This design was run with modified .lib files in place of the original ASAP7 PDK's. Gate delays, capacitances and power were changed (see the excerpt below), so these are not the results of the original ASAP7. The PDK's .lef, .gds and wire RC files are unchanged.

File: config.mk
export PLATFORM = asap7
export DESIGN_NAME = mult_div_unit
export DESIGN_NICKNAME = d
export VERILOG_FILES = /design/src/rtl/mult_div_unit.sv
export SDC_FILE = /design/constraint.sdc
export NUM_CORES = 1
export LEC_CHECK = 0
export BUFFER_PORTS_ARGS = -buffer_cell BUFx4_ASAP7_75t_R
export CELL_PAD_IN_SITES_DETAIL_PLACEMENT = 1
export CELL_PAD_IN_SITES_GLOBAL_PLACEMENT = 1
export CORE_MARGIN = 1
export CORE_UTILIZATION = 50
export CORNER = WC
export CTS_CLUSTER_SIZE = 28
export DETAILED_ROUTE_END_ITERATION = 10
export MAX_ROUTING_LAYER = M5
export PLACE_DENSITY_LB_ADDON = 0.1
export SETUP_SLACK_MARGIN = 50.0
export SLEW_MARGIN = 20
export SYNTH_ARGS = -nofsm -noshare
export SYNTH_HDL_FRONTEND = slang
export SYNTH_SLANG_ARGS = --single-unit
export WC_NLDM_LIB_FILES = /design/modified/asap7sc7p5t_AO_RVT_SS_nldm_211120.lib /design/modified/asap7sc7p5t_INVBUF_RVT_SS_nldm_220122.lib /design/modified/asap7sc7p5t_OA_RVT_SS_nldm_211120.lib /design/modified/asap7sc7p5t_SIMPLE_RVT_SS_nldm_211120.lib /design/modified/asap7sc7p5t_SEQ_RVT_SS_nldm_220123.lib
File: constraint.sdc
# times in ps, capacitances in fF
create_clock -name clk -period 660 [get_ports clk]
set_clock_uncertainty 20 [all_clocks]
set_input_delay 33 -clock clk [delete_from_list [all_inputs] [get_ports clk]]
set_output_delay 33 -clock clk [all_outputs]
set_load 0.5 [all_outputs]
File: src/rtl/mult_div_unit.sv
// Iterative multiply/divide unit: one product or quotient bit per clock, results in HI/LO.
// Signed ops run on magnitudes; signs are applied in a single fix-up cycle.
module mult_div_unit #(
    parameter int unsigned SIZE = 32
) (
    input  logic            clk,
    input  logic            rst_n,
    input  logic            start,
    input  logic [1:0]      op,
    input  logic [SIZE-1:0] operandA,
    input  logic [SIZE-1:0] operandB,
    output logic            busy,
    output logic            done,
    output logic [SIZE-1:0] hi,
    output logic [SIZE-1:0] lo,
    output logic            divZero
);

    localparam logic [1:0] StIdle = 2'd0;
    localparam logic [1:0] StRun  = 2'd1;
    localparam logic [1:0] StFix  = 2'd2;

    localparam int unsigned CntW = $clog2(SIZE);
    localparam logic [CntW-1:0] CntLast = CntW'(SIZE - 1);

    logic [1:0]        state_q, state_d;
    logic              is_div_q, is_div_d;
    logic [SIZE-1:0]   opnd_q, opnd_d;
    logic [2*SIZE-1:0] acc_q, acc_d;
    logic [CntW-1:0]   cnt_q, cnt_d;
    logic              neg_lo_q, neg_lo_d;
    logic              neg_hi_q, neg_hi_d;
    logic              dz_q, dz_d;
    logic [SIZE-1:0]   hi_q, hi_d;
    logic [SIZE-1:0]   lo_q, lo_d;
    logic              div_zero_q, div_zero_d;
    logic              done_q, done_d;

    logic              sign_a, sign_b;
    logic [SIZE-1:0]   mag_a, mag_b;
    logic [SIZE:0]     prod_sum;
    logic [2*SIZE-1:0] mul_next;
    logic [SIZE:0]     rem_shift, rem_diff;
    logic [2*SIZE-1:0] div_next;
    logic [SIZE-1:0]   rem, quo;

    assign sign_a = operandA[SIZE-1];
    assign sign_b = operandB[SIZE-1];
    assign mag_a  = (op[0] && sign_a) ? -operandA : operandA;
    assign mag_b  = (op[0] && sign_b) ? -operandB : operandB;

    // Multiply: acc holds {partial product, remaining multiplier bits}
    assign prod_sum = {1'b0, acc_q[2*SIZE-1:SIZE]} + (acc_q[0] ? {1'b0, opnd_q} : '0);
    assign mul_next = {prod_sum, acc_q[SIZE-1:1]};

    // Divide: acc holds {partial remainder, dividend bits shifting into quotient}
    assign rem_shift = {acc_q[2*SIZE-1:SIZE], acc_q[SIZE-1]};
    assign rem_diff  = rem_shift - {1'b0, opnd_q};
    assign div_next  = rem_diff[SIZE] ? {rem_shift[SIZE-1:0], acc_q[SIZE-2:0], 1'b0}
                                      : {rem_diff[SIZE-1:0], acc_q[SIZE-2:0], 1'b1};

    assign rem = acc_q[2*SIZE-1:SIZE];
    assign quo = acc_q[SIZE-1:0];

    always_comb begin
        state_d    = state_q;
        is_div_d   = is_div_q;
        opnd_d     = opnd_q;
        acc_d      = acc_q;
        cnt_d      = cnt_q;
        neg_lo_d   = neg_lo_q;
        neg_hi_d   = neg_hi_q;
        dz_d       = dz_q;
        hi_d       = hi_q;
        lo_d       = lo_q;
        div_zero_d = div_zero_q;
        done_d     = 1'b0;
        case (state_q)
            StIdle: begin
                if (start) begin
                    is_div_d = op[1];
                    cnt_d    = '0;
                    dz_d     = 1'b0;
                    neg_lo_d = op[0] & (sign_a ^ sign_b);
                    neg_hi_d = op[0] & sign_a & op[1];
                    state_d  = StRun;
                    if (op[1]) begin
                        acc_d  = {{SIZE{1'b0}}, mag_a};
                        opnd_d = mag_b;
                        if (operandB == '0) begin
                            // Fix-up passes acc through unchanged: hi = raw dividend, lo = ones
                            acc_d    = {operandA, {SIZE{1'b1}}};
                            neg_lo_d = 1'b0;
                            neg_hi_d = 1'b0;
                            dz_d     = 1'b1;
                            state_d  = StFix;
                        end
                    end else begin
                        acc_d  = {{SIZE{1'b0}}, mag_b};
                        opnd_d = mag_a;
                    end
                end
            end
            StRun: begin
                acc_d = is_div_q ? div_next : mul_next;
                cnt_d = cnt_q + 1'b1;
                if (cnt_q == CntLast) begin
                    state_d = StFix;
                end
            end
            StFix: begin
                if (is_div_q) begin
                    hi_d = neg_hi_q ? -rem : rem;
                    lo_d = neg_lo_q ? -quo : quo;
                end else begin
                    {hi_d, lo_d} = neg_lo_q ? -acc_q : acc_q;
                end
                div_zero_d = dz_q;
                done_d     = 1'b1;
                state_d    = StIdle;
            end
            default: state_d = StIdle;
        endcase
    end

    always_ff @(posedge clk or negedge rst_n) begin
        if (!rst_n) begin
            state_q    <= StIdle;
            is_div_q   <= 1'b0;
            opnd_q     <= '0;
            acc_q      <= '0;
            cnt_q      <= '0;
            neg_lo_q   <= 1'b0;
            neg_hi_q   <= 1'b0;
            dz_q       <= 1'b0;
            hi_q       <= '0;
            lo_q       <= '0;
            div_zero_q <= 1'b0;
            done_q     <= 1'b0;
        end else begin
            state_q    <= state_d;
            is_div_q   <= is_div_d;
            opnd_q     <= opnd_d;
            acc_q      <= acc_d;
            cnt_q      <= cnt_d;
            neg_lo_q   <= neg_lo_d;
            neg_hi_q   <= neg_hi_d;
            dz_q       <= dz_d;
            hi_q       <= hi_d;
            lo_q       <= lo_d;
            div_zero_q <= div_zero_d;
            done_q     <= done_d;
        end
    end

    assign busy    = (state_q != StIdle);
    assign done    = done_q;
    assign hi      = hi_q;
    assign lo      = lo_q;
    assign divZero = div_zero_q;

endmodule

File: asap7_excerpts/config.mk
# Some lines of asap7/config.mk
# The design's config.mk overrides what is set with ?=.
export DONT_USE_CELLS          = *x1p*_ASAP7* *xp*_ASAP7*
export DONT_USE_CELLS          += SDF* ICG*
export MIN_ROUTING_LAYER       ?= M2
export MIN_CLK_ROUTING_LAYER   ?= M4
export MAX_ROUTING_LAYER       ?= M7
File: asap7_excerpts/tech.lef
# Some lines of asap7/lef/asap7_tech_1x_201209.lef
LAYER M2
  TYPE ROUTING ;
  DIRECTION HORIZONTAL ;
  WIDTH 0.018 ;
  PITCH 0.045 0.036 ;
END M2
LAYER M3
  TYPE ROUTING ;
  DIRECTION VERTICAL ;
  PITCH 0.036 ;
  WIDTH 0.018 ;
END M3
LAYER M4
  TYPE ROUTING ;
  DIRECTION HORIZONTAL ;
  PITCH 0.048 ;
  WIDTH 0.024 ;
END M4
LAYER M5
  TYPE ROUTING ;
  DIRECTION VERTICAL ;
  PITCH 0.048 ;
  WIDTH 0.024 ;
END M5
LAYER M6
  TYPE ROUTING ;
  DIRECTION HORIZONTAL ;
  PITCH 0.064 ;
  WIDTH 0.032 ;
END M6
LAYER M7
  TYPE ROUTING ;
  DIRECTION VERTICAL ;
  PITCH 0.064 ;
  WIDTH 0.032 ;
  TYPE ROUTING ;
  DIRECTION VERTICAL ;
END M7
# Some lines of asap7/lef/asap7sc7p5t_28_R_1x_220121a.lef
SITE asap7sc7p5t
  CLASS CORE ;
  SIZE 0.054 BY 0.270 ;
END asap7sc7p5t
File: asap7_excerpts/setRC.tcl
# Some lines of asap7/setRC.tcl
# Resistance in kohm and capacitance in fF, per um of wire. Final timing uses extracted values instead.
set_layer_rc -layer M2 -resistance 4.62311E-02 -capacitance 1.84542E-01
set_layer_rc -layer M3 -resistance 3.63251E-02 -capacitance 1.53955E-01
set_layer_rc -layer M4 -resistance 2.03083E-02 -capacitance 1.89434E-01
set_layer_rc -layer M5 -resistance 1.93005E-02 -capacitance 1.71593E-01
set_layer_rc -layer M6 -resistance 1.18619E-02 -capacitance 1.76146E-01
set_layer_rc -layer M7 -resistance 1.25311E-02 -capacitance 1.47030E-01
set_wire_rc -signal -resistance 3.23151E-02 -capacitance 1.73323E-01
set_wire_rc -clock -resistance 5.13971E-02 -capacitance 1.44549E-01
File: asap7_excerpts/modified/cells.lib
/* Modified .lib (not the original ASAP7 values) */
/* An excerpt, not the whole library; the values are the modified ones that the flow read. Cells:
   for some kinds of gate, the type with the most total area after synthesis of the first run. Some
   cells of the worst setup path after synthesis of the first run are included. Delay tables are
   given for some arcs of that path, cut to the rows and columns near its slews and loads. Where
   several tables fit an arc's edges, the slowest sets its delay; tables that set no delay on this
   path are left out. The other tables are samples, cut to their first index points. Units and
   nominal conditions, the same in each file, are given once. Other cells, attributes and tables are
   omitted. */
/* /design/modified/asap7sc7p5t_AO_RVT_SS_nldm_211120.lib (modified) */
library (asap7sc7p5t_AO_RVT_SS_nldm_211120) {
  delay_model : table_lookup;
  capacitive_load_unit (1,ff);
  leakage_power_unit : "1pW";
  time_unit : "1ps";
  voltage_unit : "1V";
  input_threshold_pct_fall : 50;
  input_threshold_pct_rise : 50;
  nom_voltage : 0.63;
  output_threshold_pct_fall : 50;
  output_threshold_pct_rise : 50;
  slew_lower_threshold_pct_fall : 10;
  slew_lower_threshold_pct_rise : 10;
  slew_upper_threshold_pct_fall : 90;
  slew_upper_threshold_pct_rise : 90;
  lu_table_template (delay_template_7x7_x1) {
    variable_1 : input_net_transition;
    variable_2 : total_output_net_capacitance;
  }
  power_lut_template (power_template_7x7_x1) {
    variable_1 : input_transition_time;
    variable_2 : total_output_net_capacitance;
  }
  cell (AO21x1_ASAP7_75t_R) {
    area : 0.08748;
    leakage_power () {
      value : 2010.42;
    }
    pin (Y) {
      direction : output;
      function : "(A1 * A2) + (B)";
      timing () {
        related_pin : "A2";
        timing_sense : positive_unate;
        timing_type : combinational;
        cell_fall (delay_template_7x7_x1) {
          index_1 ("5, 10, 20");
          index_2 ("1.44, 2.88, 5.76");
          values ( \
            "20.2832, 25.0809, 33.8795", \
            "20.9835, 25.7936, 34.5976", \
            "22.7385, 27.5612, 36.3677" \
          );
        }
      }
      internal_power () {
        related_pin : "B";
        when : "(!A1 * !A2)";
        rise_power (power_template_7x7_x1) {
          index_1 ("5, 10, 20");
          index_2 ("0.72, 1.44, 2.88");
          values ( \
            "0.0495404, 0.0511656, 0.0524076", \
            "0.0481054, 0.0497935, 0.0511528", \
            "0.045467, 0.0469606, 0.0486518" \
          );
        }
      }
    }
    pin (A1) {
      direction : input;
      capacitance : 0.761469;
    }
    pin (A2) {
      direction : input;
      capacitance : 0.781813;
    }
    pin (B) {
      direction : input;
      capacitance : 0.783129;
    }
  }
}
/* /design/modified/asap7sc7p5t_INVBUF_RVT_SS_nldm_220122.lib (modified) */
library (asap7sc7p5t_INVBUF_RVT_SS_nldm_211120) {
  lu_table_template (delay_template_7x7_x1) {
    variable_1 : input_net_transition;
    variable_2 : total_output_net_capacitance;
  }
  cell (BUFx2_ASAP7_75t_R) {
    area : 0.0729;
    leakage_power () {
      value : 2395.09;
    }
    pin (Y) {
      direction : output;
      function : "A";
      timing () {
        related_pin : "A";
        timing_sense : positive_unate;
        timing_type : combinational;
        cell_fall (delay_template_7x7_x1) {
          index_1 ("20, 40");
          index_2 ("5.76, 11.52");
          values ( \
            "30.9449, 40.8063", \
            "35.7097, 45.4688" \
          );
        }
      }
    }
    pin (A) {
      direction : input;
      capacitance : 0.744555;
    }
  }
  cell (INVx1_ASAP7_75t_R) {
    area : 0.04374;
    leakage_power () {
      value : 530.369;
    }
    pin (Y) {
      direction : output;
      function : "!A";
      timing () {
        related_pin : "A";
        timing_sense : negative_unate;
        timing_type : combinational;
        cell_fall (delay_template_7x7_x1) {
          index_1 ("40, 80, 160");
          index_2 ("0.72, 1.44");
          values ( \
            "10.0592, 13.1788", \
            "13.5658, 18.0627", \
            "18.3575, 24.5671" \
          );
        }
      }
    }
    pin (A) {
      direction : input;
      capacitance : 0.81606;
    }
  }
}
/* /design/modified/asap7sc7p5t_OA_RVT_SS_nldm_211120.lib (modified) */
library (asap7sc7p5t_OA_RVT_SS_nldm_211120) {
  lu_table_template (delay_template_7x7_x1) {
    variable_1 : input_net_transition;
    variable_2 : total_output_net_capacitance;
  }
  cell (OA21x2_ASAP7_75t_R) {
    area : 0.10206;
    leakage_power () {
      value : 2969.86;
    }
    pin (Y) {
      direction : output;
      function : "(A1 * B) + (A2 * B)";
      timing () {
        related_pin : "B";
        timing_sense : positive_unate;
        timing_type : combinational;
        when : "(A1 * !A2)";
        cell_fall (delay_template_7x7_x1) {
          index_1 ("5, 10, 20, 40");
          index_2 ("1.44, 2.88, 5.76");
          values ( \
            "12.4733, 14.7176, 18.5777", \
            "13.3215, 15.5648, 19.4304", \
            "15.1902, 17.4357, 21.3067", \
            "18.6592, 20.926, 24.8417" \
          );
        }
      }
    }
    pin (A1) {
      direction : input;
      capacitance : 0.518135;
    }
    pin (A2) {
      direction : input;
      capacitance : 0.548353;
    }
    pin (B) {
      direction : input;
      capacitance : 0.536924;
    }
  }
}
/* /design/modified/asap7sc7p5t_SIMPLE_RVT_SS_nldm_211120.lib (modified) */
library (asap7sc7p5t_SIMPLE_RVT_SS_nldm_211120) {
  lu_table_template (delay_template_7x7_x1) {
    variable_1 : input_net_transition;
    variable_2 : total_output_net_capacitance;
  }
  power_lut_template (power_template_7x7_x1) {
    variable_1 : input_transition_time;
    variable_2 : total_output_net_capacitance;
  }
  cell (AND2x2_ASAP7_75t_R) {
    area : 0.08748;
    leakage_power () {
      value : 1919.69;
    }
    pin (Y) {
      direction : output;
      function : "(A * B)";
      timing () {
        related_pin : "B";
        timing_sense : positive_unate;
        timing_type : combinational;
        cell_fall (delay_template_7x7_x1) {
          index_1 ("10, 20, 40");
          index_2 ("1.44, 2.88");
          values ( \
            "18.3814, 21.2503", \
            "20.5622, 23.4297", \
            "24.955, 27.7699" \
          );
        }
      }
    }
    pin (A) {
      direction : input;
      capacitance : 0.648869;
    }
    pin (B) {
      direction : input;
      capacitance : 0.711063;
    }
  }
  cell (FAx1_ASAP7_75t_R) {
    area : 0.20412;
    pin (CON) {
      direction : output;
      function : "(!A * !B) + (!A * !CI) + (!B * !CI)";
      timing () {
        related_pin : "CI";
        timing_sense : negative_unate;
        timing_type : combinational;
        when : "(!A * B)";
        cell_rise (delay_template_7x7_x1) {
          index_1 ("10, 20, 40");
          index_2 ("0.72, 1.44, 2.88, 5.76");
          values ( \
            "14.655, 19.4134, 28.6948, 47.168", \
            "16.0065, 20.7683, 30.0964, 48.5485", \
            "19.0795, 23.7703, 33.1931, 51.577" \
          );
        }
      }
    }
    pin (SN) {
      direction : output;
      function : "(A * B * !CI) + (A * !B * CI) + (!A * B * CI) + (!A * !B * !CI)";
    }
    pin (A) {
      direction : input;
      capacitance : 2.50532;
    }
    pin (B) {
      direction : input;
      capacitance : 2.74126;
    }
    pin (CI) {
      direction : input;
      capacitance : 2.08019;
    }
  }
  cell (MAJx2_ASAP7_75t_R) {
    area : 0.13122;
    leakage_power () {
      value : 2260.15;
    }
    pin (Y) {
      direction : output;
      function : "(A * B) + (A * C) + (B * C)";
    }
    pin (A) {
      direction : input;
      capacitance : 0.828261;
    }
    pin (B) {
      direction : input;
      capacitance : 1.55888;
    }
    pin (C) {
      direction : input;
      capacitance : 1.31511;
    }
  }
  cell (NAND2x1_ASAP7_75t_R) {
    area : 0.08748;
    leakage_power () {
      value : 989.303;
    }
    pin (Y) {
      direction : output;
      function : "(!A) + (!B)";
      timing () {
        related_pin : "A";
        timing_sense : negative_unate;
        timing_type : combinational;
        cell_rise (delay_template_7x7_x1) {
          index_1 ("5, 10, 20");
          index_2 ("0.72, 1.44");
          values ( \
            "10.2654, 13.5204", \
            "11.393, 14.676", \
            "13.8191, 17.0821" \
          );
        }
      }
    }
    pin (A) {
      direction : input;
      capacitance : 1.3966;
    }
    pin (B) {
      direction : input;
      capacitance : 1.39591;
    }
  }
  cell (NOR2x1_ASAP7_75t_R) {
    area : 0.08748;
    leakage_power () {
      value : 1379.58;
    }
    pin (Y) {
      direction : output;
      function : "(!A * !B)";
      timing () {
        related_pin : "A";
        timing_sense : negative_unate;
        timing_type : combinational;
        cell_rise (delay_template_7x7_x1) {
          index_1 ("5, 10, 20");
          index_2 ("0.72, 1.44, 2.88");
          values ( \
            "10.3191, 13.7602, 20.5672", \
            "11.5268, 14.9934, 21.8284", \
            "13.6176, 17.1101, 23.9867" \
          );
        }
      }
    }
    pin (A) {
      direction : input;
      capacitance : 1.03423;
    }
    pin (B) {
      direction : input;
      capacitance : 1.05122;
    }
  }
  cell (OR3x1_ASAP7_75t_R) {
    area : 0.08748;
    leakage_power () {
      value : 937.357;
    }
    pin (Y) {
      direction : output;
      function : "(A) + (B) + (C)";
      timing () {
        related_pin : "C";
        timing_sense : positive_unate;
        timing_type : combinational;
        cell_fall (delay_template_7x7_x1) {
          index_1 ("5, 10");
          index_2 ("0.72, 1.44");
          values ( \
            "32.7815, 36.9799", \
            "33.6552, 37.8577" \
          );
        }
      }
    }
    pin (A) {
      direction : input;
      capacitance : 0.609589;
    }
    pin (B) {
      direction : input;
      capacitance : 0.567102;
    }
    pin (C) {
      direction : input;
      capacitance : 0.567681;
    }
  }
  cell (TIEHIx1_ASAP7_75t_R) {
    area : 0.04374;
    leakage_power () {
      value : 1.27523;
    }
    pin (H) {
      direction : output;
      function : "1";
    }
  }
  cell (XNOR2x2_ASAP7_75t_R) {
    area : 0.16038;
    leakage_power () {
      value : 4132.75;
    }
    pin (Y) {
      direction : output;
      function : "(A * B) + (!A * !B)";
      timing () {
        related_pin : "B";
        timing_sense : negative_unate;
        timing_type : combinational;
        when : "!A";
        cell_rise (delay_template_7x7_x1) {
          index_1 ("10, 20");
          index_2 ("1.44, 2.88");
          values ( \
            "31.1111, 34.8298", \
            "33.2144, 36.9273" \
          );
        }
      }
      internal_power () {
        related_pin : "B";
        when : "!A";
        rise_power (power_template_7x7_x1) {
          index_1 ("5, 10");
          index_2 ("1.44, 2.88");
          values ( \
            "0.345383, 0.350311", \
            "0.342223, 0.347047" \
          );
        }
      }
    }
    pin (A) {
      direction : input;
      capacitance : 0.99241;
    }
    pin (B) {
      direction : input;
      capacitance : 0.94467;
    }
  }
}
/* /design/modified/asap7sc7p5t_SEQ_RVT_SS_nldm_220123.lib (modified) */
library (asap7sc7p5t_SEQ_RVT_SS_nldm_220123) {
  lu_table_template (delay_template_7x7) {
    variable_1 : input_net_transition;
    variable_2 : total_output_net_capacitance;
  }
  power_lut_template (passive_power_template_7x1) {
    variable_1 : input_transition_time;
  }
  cell (DFFASRHQNx1_ASAP7_75t_R) {
    area : 0.37908;
    leakage_power () {
      value : 5325.84;
    }
    pin (QN) {
      direction : output;
      function : "IQN";
      timing () {
        related_pin : "CLK";
        timing_sense : non_unate;
        timing_type : rising_edge;
        cell_fall (delay_template_7x7) {
          index_1 ("5, 10");
          index_2 ("1.44, 2.88");
          values ( \
            "55.613, 64.4143", \
            "56.762, 65.565" \
          );
        }
      }
    }
    pin (CLK) {
      direction : input;
      capacitance : 0.451341;
      internal_power () {
        when : "(!D * !RESETN * !SETN * !QN)";
        rise_power (passive_power_template_7x1) {
          index_1 ("5, 10");
          values ( \
            "0.180428, 0.179092" \
          );
        }
      }
    }
    pin (D) {
      direction : input;
      capacitance : 0.548923;
    }
    pin (RESETN) {
      direction : input;
      capacitance : 0.732186;
    }
    pin (SETN) {
      direction : input;
      capacitance : 1.06747;
    }
    ff (IQN,IQNN) {
      clear : "!SETN";
      clocked_on : "CLK";
      next_state : "!D";
      preset : "!RESETN";
    }
  }
}
The following results are with the modified .lib, not the original.
==> The excerpt's cells in the synthesized netlist of the first run <==
{ "synth_cells_by_type": {"columns": ["cell", "count", "total_area_um2"], "rows": [
  ["DFFASRHQNx1", 173, 65.581],
  ["XNOR2x2", 202, 32.397],
  ["AO21x1", 285, 24.932],
  ["AND2x2", 189, 16.534],
  ["OA21x2", 152, 15.513],
  ["BUFx2", 170, 12.393],
  ["NAND2x1", 107, 9.360],
  ["OR3x1", 89, 7.786],
  ["INVx1", 171, 7.480],
  ["NOR2x1", 76, 6.648],
  ["MAJx2", 36, 4.724],
  ["FAx1", 2, 0.408],
  ["TIEHIx1", 1, 0.044],
  ["other types (29)", 565, 68.249],
  ["total", 2218, 272.048]
]} }

==> Worst setup path after synthesis of the first run, arc by arc <==
OpenSTA, ideal clock, no wires.
{ "synth_path_start": {"path_type": "register to register", "launch_clk_at_ps": 0.0} }
{ "synth_arcs": {"columns": ["cell", "pins", "edges", "input_transition_ps", "fanout", "output_load_fF", "arc_delay_ps"], "rows": [
  ["DFFASRHQNx1", "CLK->QN", "rise->fall", 0.0, 3, 2.05, 58.2],
  ["BUFx2", "A->Y", "fall->fall", 31.8, 10, 7.77, 37.2],
  ["BUFx2", "A->Y", "fall->fall", 30.8, 10, 8.99, 39.0],
  ["BUFx2", "A->Y", "fall->fall", 34.8, 10, 7.82, 38.0],
  ["BUFx2", "A->Y", "fall->fall", 31.0, 10, 8.99, 39.1],
  ["BUFx2", "A->Y", "fall->fall", 34.8, 10, 7.79, 37.9],
  ["OR2x2", "A->Y", "fall->fall", 30.9, 1, 2.08, 33.7],
  ["FAx1", "CI->CON", "fall->rise", 15.9, 4, 2.86, 29.4],
  ["INVx1", "A->Y", "rise->fall", 58.0, 2, 1.13, 13.8],
  ["OR4x1", "D->Y", "fall->fall", 14.3, 1, 0.53, 43.3],
  ["OA21x2", "B->Y", "fall->fall", 15.5, 3, 2.82, 16.5],
  ["AO21x1", "A2->Y", "fall->fall", 12.4, 3, 2.21, 24.0],
  ["AO21x1", "A1->Y", "fall->fall", 17.9, 2, 1.74, 24.2],
  ["AND2x2", "B->Y", "fall->fall", 15.2, 2, 1.56, 19.8],
  ["OR3x1", "C->Y", "fall->fall", 9.8, 1, 0.36, 31.5],
  ["OA211x2", "B->Y", "fall->fall", 11.6, 1, 0.85, 26.2],
  ["XNOR2x2", "B->Y", "fall->rise", 10.7, 1, 0.49, 28.8],
  ["OA211x2", "A2->Y", "rise->rise", 9.4, 1, 0.78, 17.8],
  ["AO21x1", "A2->Y", "rise->rise", 9.1, 1, 0.55, 14.9]
]} }
{ "synth_path_end": {"arrival_time_ps": 573.1, "t_required_ps": 619.5, "path_slack_ps": 46.4} }

The following results are with the modified .lib, not the original.
==> metrics.md, run 1 <==
| Metric | Value |
|---|---|
| Status | `completed` |
| Setup TNS | `0 ps` |
| Ports | `136` |
| Synthesized flop and latch total | `173` |
| Final Cycle Share | `86.82%` |
| Cts repair resizes | `0` |
| RSZ-0062 raised after global routing | `no` |
| Die area | `641.4 sq um` |
| Distinct cells, synth | `42` |
| Vias/cell | `8.601` |
| Clk pin slew, worst setup/hold paths | `16 ps` |
| Max Fanout on Critical Path | `8` |
| H-tree Lvls | `4` |
| Max clock buf depth | `2` |
| Cell total after placement | `2,584` |
| DR pass1 iterations | `4` |
| First-pass GRT wire length | `12,780 um` |
| Cell count after synthesis | `2,218` |
| Die Ht | `25.33 um` |
| Slowest cell delay on critical path | `84 ps` |
| Port buffer count | `135` |
| Pwr dens | `9620 mW/mm^2` |
| Core footprint | `540.4 sq um` |
| Ant diodes | `0` |
| Top delay family on crit path | `simple AND/OR/NAND/NOR gates` |
| Synthesized area | `272.0 sq um` |
| Slew @ Worst Pin | `239.6 ps` |
| CTS tree | `done` |
| Clk Latency, worst-skew pair | `95 ps` |
| Total GRT Usage | `21.14%` |
| Row Count | `86` |
| Fin cells | `2,739` |
| CP endpoint kind | `register` |
| Largest net degree at the start of global routing | `97` |
| Slew HR | `25.12%` |
| Placer congestion estimate | `0.7395` |
| Num CTS Buffers | `17` |
| Design Area, Final | `307.5 sq um` |
| Sink Count | `173` |
| Final Hold Vio Count | `0` |
| Worst hold path class | `primary input to register` |
| Via count | `23,557` |
| Drt wl/cell | `3.215 um` |
| Tot Pwr | `2.958 mW` |
| Data arrival, critical path | `636 ps` |
| Critical path, cell by cell | `AND5x1 -> AND5x1 -> AND3x1 -> AND4x1 -> AND3x1 -> AND4x1 -> OR2x2 -> AND2x2 -> AO21x1 -> XNOR2x2 -> AO21x1` |
| Mean Syn Cell Area | `0.1227 sq um` |
| Minimum clock period | `573.0 ps` |
| Vias in the first global route | `20,915` |
| Nets | `2,625` |
| Critical path class | `register to register` |
| Pleak | `3793 nW` |
| Setup Viol. Count Final | `0` |
| Drt drc | `0` |
| Pins Over Slew Limit | `0` |
| Initial DRC Count | `654` |
| Asr flop ratio synth | `100.0%` |
| Yosys warns | `1` |
| Maximum capacitance violations | `0` |
| Ratio of cells with drive above 1 in the final layout | `43.79%` |
| Max frequency | `1745 MHz` |
| DPL Wire Length | `6684 um` |
| Sequential-to-total area share from yosys stat | `24.11%` |
| Slowest cell on crit path | `DFFASRHQNx1` |
| Fin util | `56.90%` |
| Remaining global-route overflow | `0` |
| Most common flop cell mapped by yosys | `DFFASRHQNx1` |
| CTS root buffer | `BUFx8` |
| Chip width | `25.33 um` |
| CP required | `723 ps` |
| Area Overhead vs Synth | `13.03%` |
| CP bufs+invs | `0` |
| Initial Util | `50.34%` |
| Placed Area | `290.6 sq um` |
| Peak supply drop | `0.002747 V` |
| Post-DRT Antenna Nets | `0` |
| Drt total wl | `8805 um` |
| Startpoint types | `register` |
==> per-stage QoR <==
step / hold WS, ps / worst slack [ps]
2_1_floorplan: -4.514 / 54.47
3_3_place_gp: 36.72 / 58.69
3_5_place_dp: 35.39 / 50.22
4_1_cts: 0.2078 / 98.08
5_1_grt: 0.1906 / 82.86
6_report: 1.461 / 87.02
==> worst paths after layout <==
kind	to	startpoint	slack [ps]	cells after the start
min	opnd_q[8]	operandB[8]	1	5
min in group asynchronous	hi[10]	rst_n	5	6
min reg2reg	dz_q	dz_q	39	2
max reg2reg	hi[14]	acc_q[3]	87	11
max	hi[14]	acc_q[3]	87	11
max in group asynchronous	acc_q[7]	rst_n	504	7
==> report_power, final <==
group	total (mW)	switching, mW	internal, mW
sequential	0.549	0.206	0.342
combinational	2.10	1.18	0.924
clock	0.305	0.137	0.168
total	2.96	1.52	1.43
==> synth_stat cells, types with 2 or more instances <==
library cell  number  share of area [%]
BUFx2            170                4.6
OR3x1             89                2.9
AOI221x1           5               0.38
DFFASRHQNx1      173                 24
AO211x2            2               0.17
MAJx2             36                1.7
AO32x1            31                1.3
OAI22x1            9               0.48
OA33x2             5               0.27
AND4x1            37                1.4
FAx1               2               0.15
BUFx3              3              0.096
NOR2x1            76                2.4
AND3x1            77                2.5
AND5x1            10               0.43
AO22x1            13               0.63
NAND2x1          107                3.4
OR4x1             29                1.1
AND2x2           189                6.1
NOR3x1             6               0.35
AO21x1           285                9.2
OR2x2             46                1.5
AOI22x1           18               0.96
INVx1            171                2.7
XNOR2x2          202                 12
OA31x2             3               0.24
AO31x2             2               0.17
OA21x2           152                5.7
OA222x2            4               0.26
OR5x1             20               0.86
AO221x1           28                1.5
AOI211x1          13               0.84
OA22x2             5               0.27
XOR2x2            52                3.1
OA211x2           71                3.0
OAI21x1           42                1.8
AOI21x1           30                1.3
==> cell usage in the layout (no fill, tap or decap), types with 5 or more instances in the layout <==
master / netlist / routed
AND2x2: 189 / 189
AND3x1: 77 / 77
AND4x1: 37 / 37
AND5x1: 10 / 10
AO21x1: 285 / 285
AO221x1: 28 / 28
AO22x1: 13 / 13
AO32x1: 31 / 31
AOI211x1: 13 / 13
AOI21x1: 30 / 30
AOI221x1: 5 / 5
AOI22x1: 18 / 18
BUFx16f: 0 / 16
BUFx2: 170 / 168
BUFx3: 3 / 7
BUFx4: 0 / 134
DFFASRHQNx1: 173 / 173
INVx1: 171 / 169
MAJx2: 36 / 36
NAND2x1: 107 / 107
NOR2x1: 76 / 76
NOR3x1: 6 / 6
OA211x2: 71 / 71
OA21x2: 152 / 152
OA22x2: 5 / 5
OA33x2: 5 / 5
OAI21x1: 42 / 42
OAI22x1: 9 / 9
OR2x2: 46 / 46
OR3x1: 89 / 89
OR4x1: 29 / 29
OR5x1: 20 / 20
TIEHIx1: 1 / 173
XNOR2x2: 202 / 202
XOR2x2: 52 / 52
==> layer usage <==
layer	global-route usage (%)	wire, um	up-vias
M1	-	-	8259
M2	37.53	3131	13458
M3	34.21	4463	1672
M4	3.683	983	168
M5	3.337	227	0
M6	-	0	0
M7	-	0	-
==> final cells by class <==
type	count	area [sq um]
timing repair buffer	318	28.23
inverter	171	7.509
sequential	173	65.58
fill	4065	232.9
clock buffer	20	5.919
tie	173	7.567
multi-input combinational	1700	186.3
clock inverter	12	1.400
tap	172	5.016
==> worst register-to-register path: stages (launching register included) <==
cell and delay, ps:
DFFASRHQNx1 84, AND5x1 60, AND5x1 71, AND3x1 42, AND4x1 59, AND3x1 57, AND4x1 46, OR2x2 29
AND2x2 22, AO21x1 18, XNOR2x2 39, AO21x1 19
==> flip-flops by register name (all words and copies together) (netlist names) <==
register  cells
opnd_q       32
neg_hi_q      1
acc_q        64
hi           32
cnt_q         5
neg_lo_q      1
dz_q          1
done          1
divZero       1
state_q       2
is_div_q      1
lo           32
==> logic make-up (layout without fill, tap and decap cells) <==
logic type | Yosys count | in the layout | share of synthesized area, %
flops | 173 | 173 | 24.11
simple gates | 689 | 689 | 23.06
xor+xnor | 254 | 254 | 14.97
other cells | 1 | 173 | 0.01608
fa+ha+maj | 38 | 38 | 1.886
buf+inv | 344 | 521 | 7.401
compound gates | 719 | 719 | 28.55
==> timing repair <==
action	4_1_cts	5_1_grt
hold buffers	116	4
endpoints found under the hold margin	129	44
setup buffers	0	0
No activity file was read; power rests on OpenSTA's default activity.
==> run 2: changes to the inputs <==
CELL_PAD_IN_SITES_DETAIL_PLACEMENT = unset   (was 1)
CELL_PAD_IN_SITES_GLOBAL_PLACEMENT = unset   (was 1)
CORE_UTILIZATION = 51   (was 50)
PLACE_DENSITY = 0.71   (was unset)
PLACE_DENSITY_LB_ADDON = unset   (was 0.1)
The following results are with the modified .lib, not the original.
==> run 2 against run 1 <==
  * Register-to-register slack about the same
  * Sequential share of layout area increased by 0.080 points
  * Final cell count fell by 0.47%
  * Non-clock buffer count decreased by 11
  * Hold slack better by 3.5 ps
  * Die area decreased by 1.8%
  * Combinational power decreased by 2%
  * Critical path type is now primary input to register
  * Critical endpoint is now acc_q[35]
  * Largest power group unchanged
  * Highest routed layer unchanged
==> metrics.md, run 2 (synthesis gave the netlist of run 1 again) <==
| Metric | Value |
|---|---|
| Largest net degree at the start of global routing | `108` |
| Remaining global-route overflow | `0` |
| Via count | `23,428` |
| Core footprint | `529.2 sq um` |
| Initial Util | `51.41%` |
| M2 Wirelength | `2729 um` |
| Reg-to-Reg End | `acc_q[42]` |
| Minimum clock period | `592.2 ps` |
| Pre-CTS WS | `28.28 ps` |
| DPL Wire Length | `6088 um` |
| Vias/cell | `8.594` |
| Drt drc | `0` |
| # fillers | `2,757` |
| Crit path from | `operandB[0]` |
| Commonest non-fill, non-tap cells in the layout | `285 x AO21x1, 202 x XNOR2x2, 189 x AND2x2` |
| Max reg flops | `64` |
| Slack of the critical path | `67.81 ps` |
| Ant diodes | `0` |
| Reg2reg setup slack | `87 ps` |
| Worst hold path class | `primary input to register` |
| Port buffer count | `135` |
| Startpoint types | `primary input` |
| Setup TNS | `0 ps` |
| CP endpoint kind | `register` |
| CP required | `700 ps` |
| Pins Over Slew Limit | `0` |
| Max Fanout on Critical Path | `23` |
| Ports | `136` |
| Initial DRC Count | `732` |
| RSZ-0062 raised after global routing | `no` |
| Critical Path End | `acc_q[35]` |
| Data arrival, critical path | `632 ps` |
| Nets | `2,614` |
| Slew HR | `23.00%` |
| WL M4 | `1224 um` |
| Die Ht | `25.10 um` |
| Largest Register | `acc_q` |
| M3 routed WL | `3998 um` |
| Drt wl/cell | `2.989 um` |
| First-pass GRT wire length | `11,910 um` |
| Status | `completed` |
| Slew @ Worst Pin | `246.4 ps` |
| Final Hold Vio Count | `0` |
| Cell total after placement | `2,567` |
| Worst R2R Path Depth | `13` |
| Max frequency | `1689 MHz` |
| Pwr dens | `9568 mW/mm^2` |
| R2R Path Start | `opnd_q[19]` |
| Total GRT Usage | `19.72%` |
| Critical path class | `primary input to register` |
| H-tree Lvls | `4` |
| Vias in the first global route | `20,092` |
| Num CTS Buffers | `17` |
| Chip width | `25.10 um` |
| Commonest non-fill, non-tap cell in the layout | `AO21x1` |
| Peak supply drop | `0.003874 V` |
| Die area | `629.8 sq um` |
| Final Cycle Share | `89.73%` |
| Pleak | `3780 nW` |
| Ratio of cells with drive above 1 in the final layout | `43.54%` |
| CTS root buffer | `BUFx8` |
| Area Overhead vs Synth | `12.61%` |
| CTS tree | `done` |
| Placer congestion estimate | `0.7433` |
| DR pass1 iterations | `6` |
| Fin cells | `2,726` |
| Maximum capacitance violations | `0` |
| Setup Viol. Count Final | `0` |
| Sink Count | `173` |
| Drt total wl | `8148 um` |
| Clk Latency, worst-skew pair | `95 ps` |
| Clk pin slew, worst setup/hold paths | `16 ps` |
| Max clock buf depth | `2` |
| Post-DRT Antenna Nets | `0` |
| Row Count | `85` |
-- run 2: area by class of cell --
type | instances | area (sq um) | area share [%]
sequential | 173 | 65.58 | 21.41
tie | 173 | 7.567 | 2.470
inverter | 171 | 7.509 | 2.451
tap | 170 | 4.957 | 1.618
clock inverter | 11 | 1.050 | 0.3427
timing repair buffer | 307 | 27.43 | 8.952
clock buffer | 21 | 5.978 | 1.951
multi-input combinational | 1700 | 186.3 | 60.81
-- run 2: where the power goes --
group          total [mW]  internal [mW]  switching [mW]  leakage [nW]
Sequential          0.569          0.342           0.226           537
Clock               0.301          0.167           0.133           178
Combinational        2.06          0.924            1.14          3060
Total                2.93           1.43            1.49          3780
-- run 2: layer usage --
| metal | track usage (%) | part of all wire (%) |
|---|---|---|
| M2 | 35.08 | 33 |
| M3 | 30.75 | 49 |
| M4 | 4.767 | 15 |
| M5 | 3.210 | 2.4 |
| M6 | - | 0 |
| M7 | - | 0 |
-- run 2: repair_timing --
item / CTS / global route
hold endpoints to repair: 152 / 2
hold buffers: 123 / 1
setup buffers: 0 / 0
-- run 2: how the worst min path moves through the flow --
| stage | start | cells after the start | end | slack [ps] |
|---|---|---|---|---|
| after floorplan | rst_n | 0 | acc_q[0] | -5 |
| after CTS | operandA[5] | 6 | acc_q[37] | 0.1 |
| after global placement | cnt_q[3] | 2 | cnt_q[3] | 38 |
| after global routing | operandA[1] | 5 | acc_q[33] | 0.6 |
| after detailed placement | cnt_q[4] | 2 | cnt_q[4] | 39 |
| final | operandB[20] | 6 | opnd_q[20] | 5 |
-- run 2: per-stage QoR --
step                total power [mW]  hold WS, ps  area (sq um)  util (%)
finish                         2.931        4.993         306.4     57.89
global route                   3.007       0.6261         306.4     57.89
CTS                            2.891      0.09688         305.4     57.72
detailed placement             2.562        38.64         289.3     54.68
global placement               2.545        38.27         289.3     54.68
floorplan                      2.246       -4.514         279.6         -
-- run 2: worst max-delay path, stage by stage --
cell	delay (ps)
BUFx2	17
BUFx4	31
OR5x1	63
OR5x1	83
OR4x1	69
OR3x1	50
OR3x1	53
OR3x1	47
AND2x4	23
NOR2x2	52
BUFx2	43
OA21x2	17
AO32x1	22
BUFx2	18
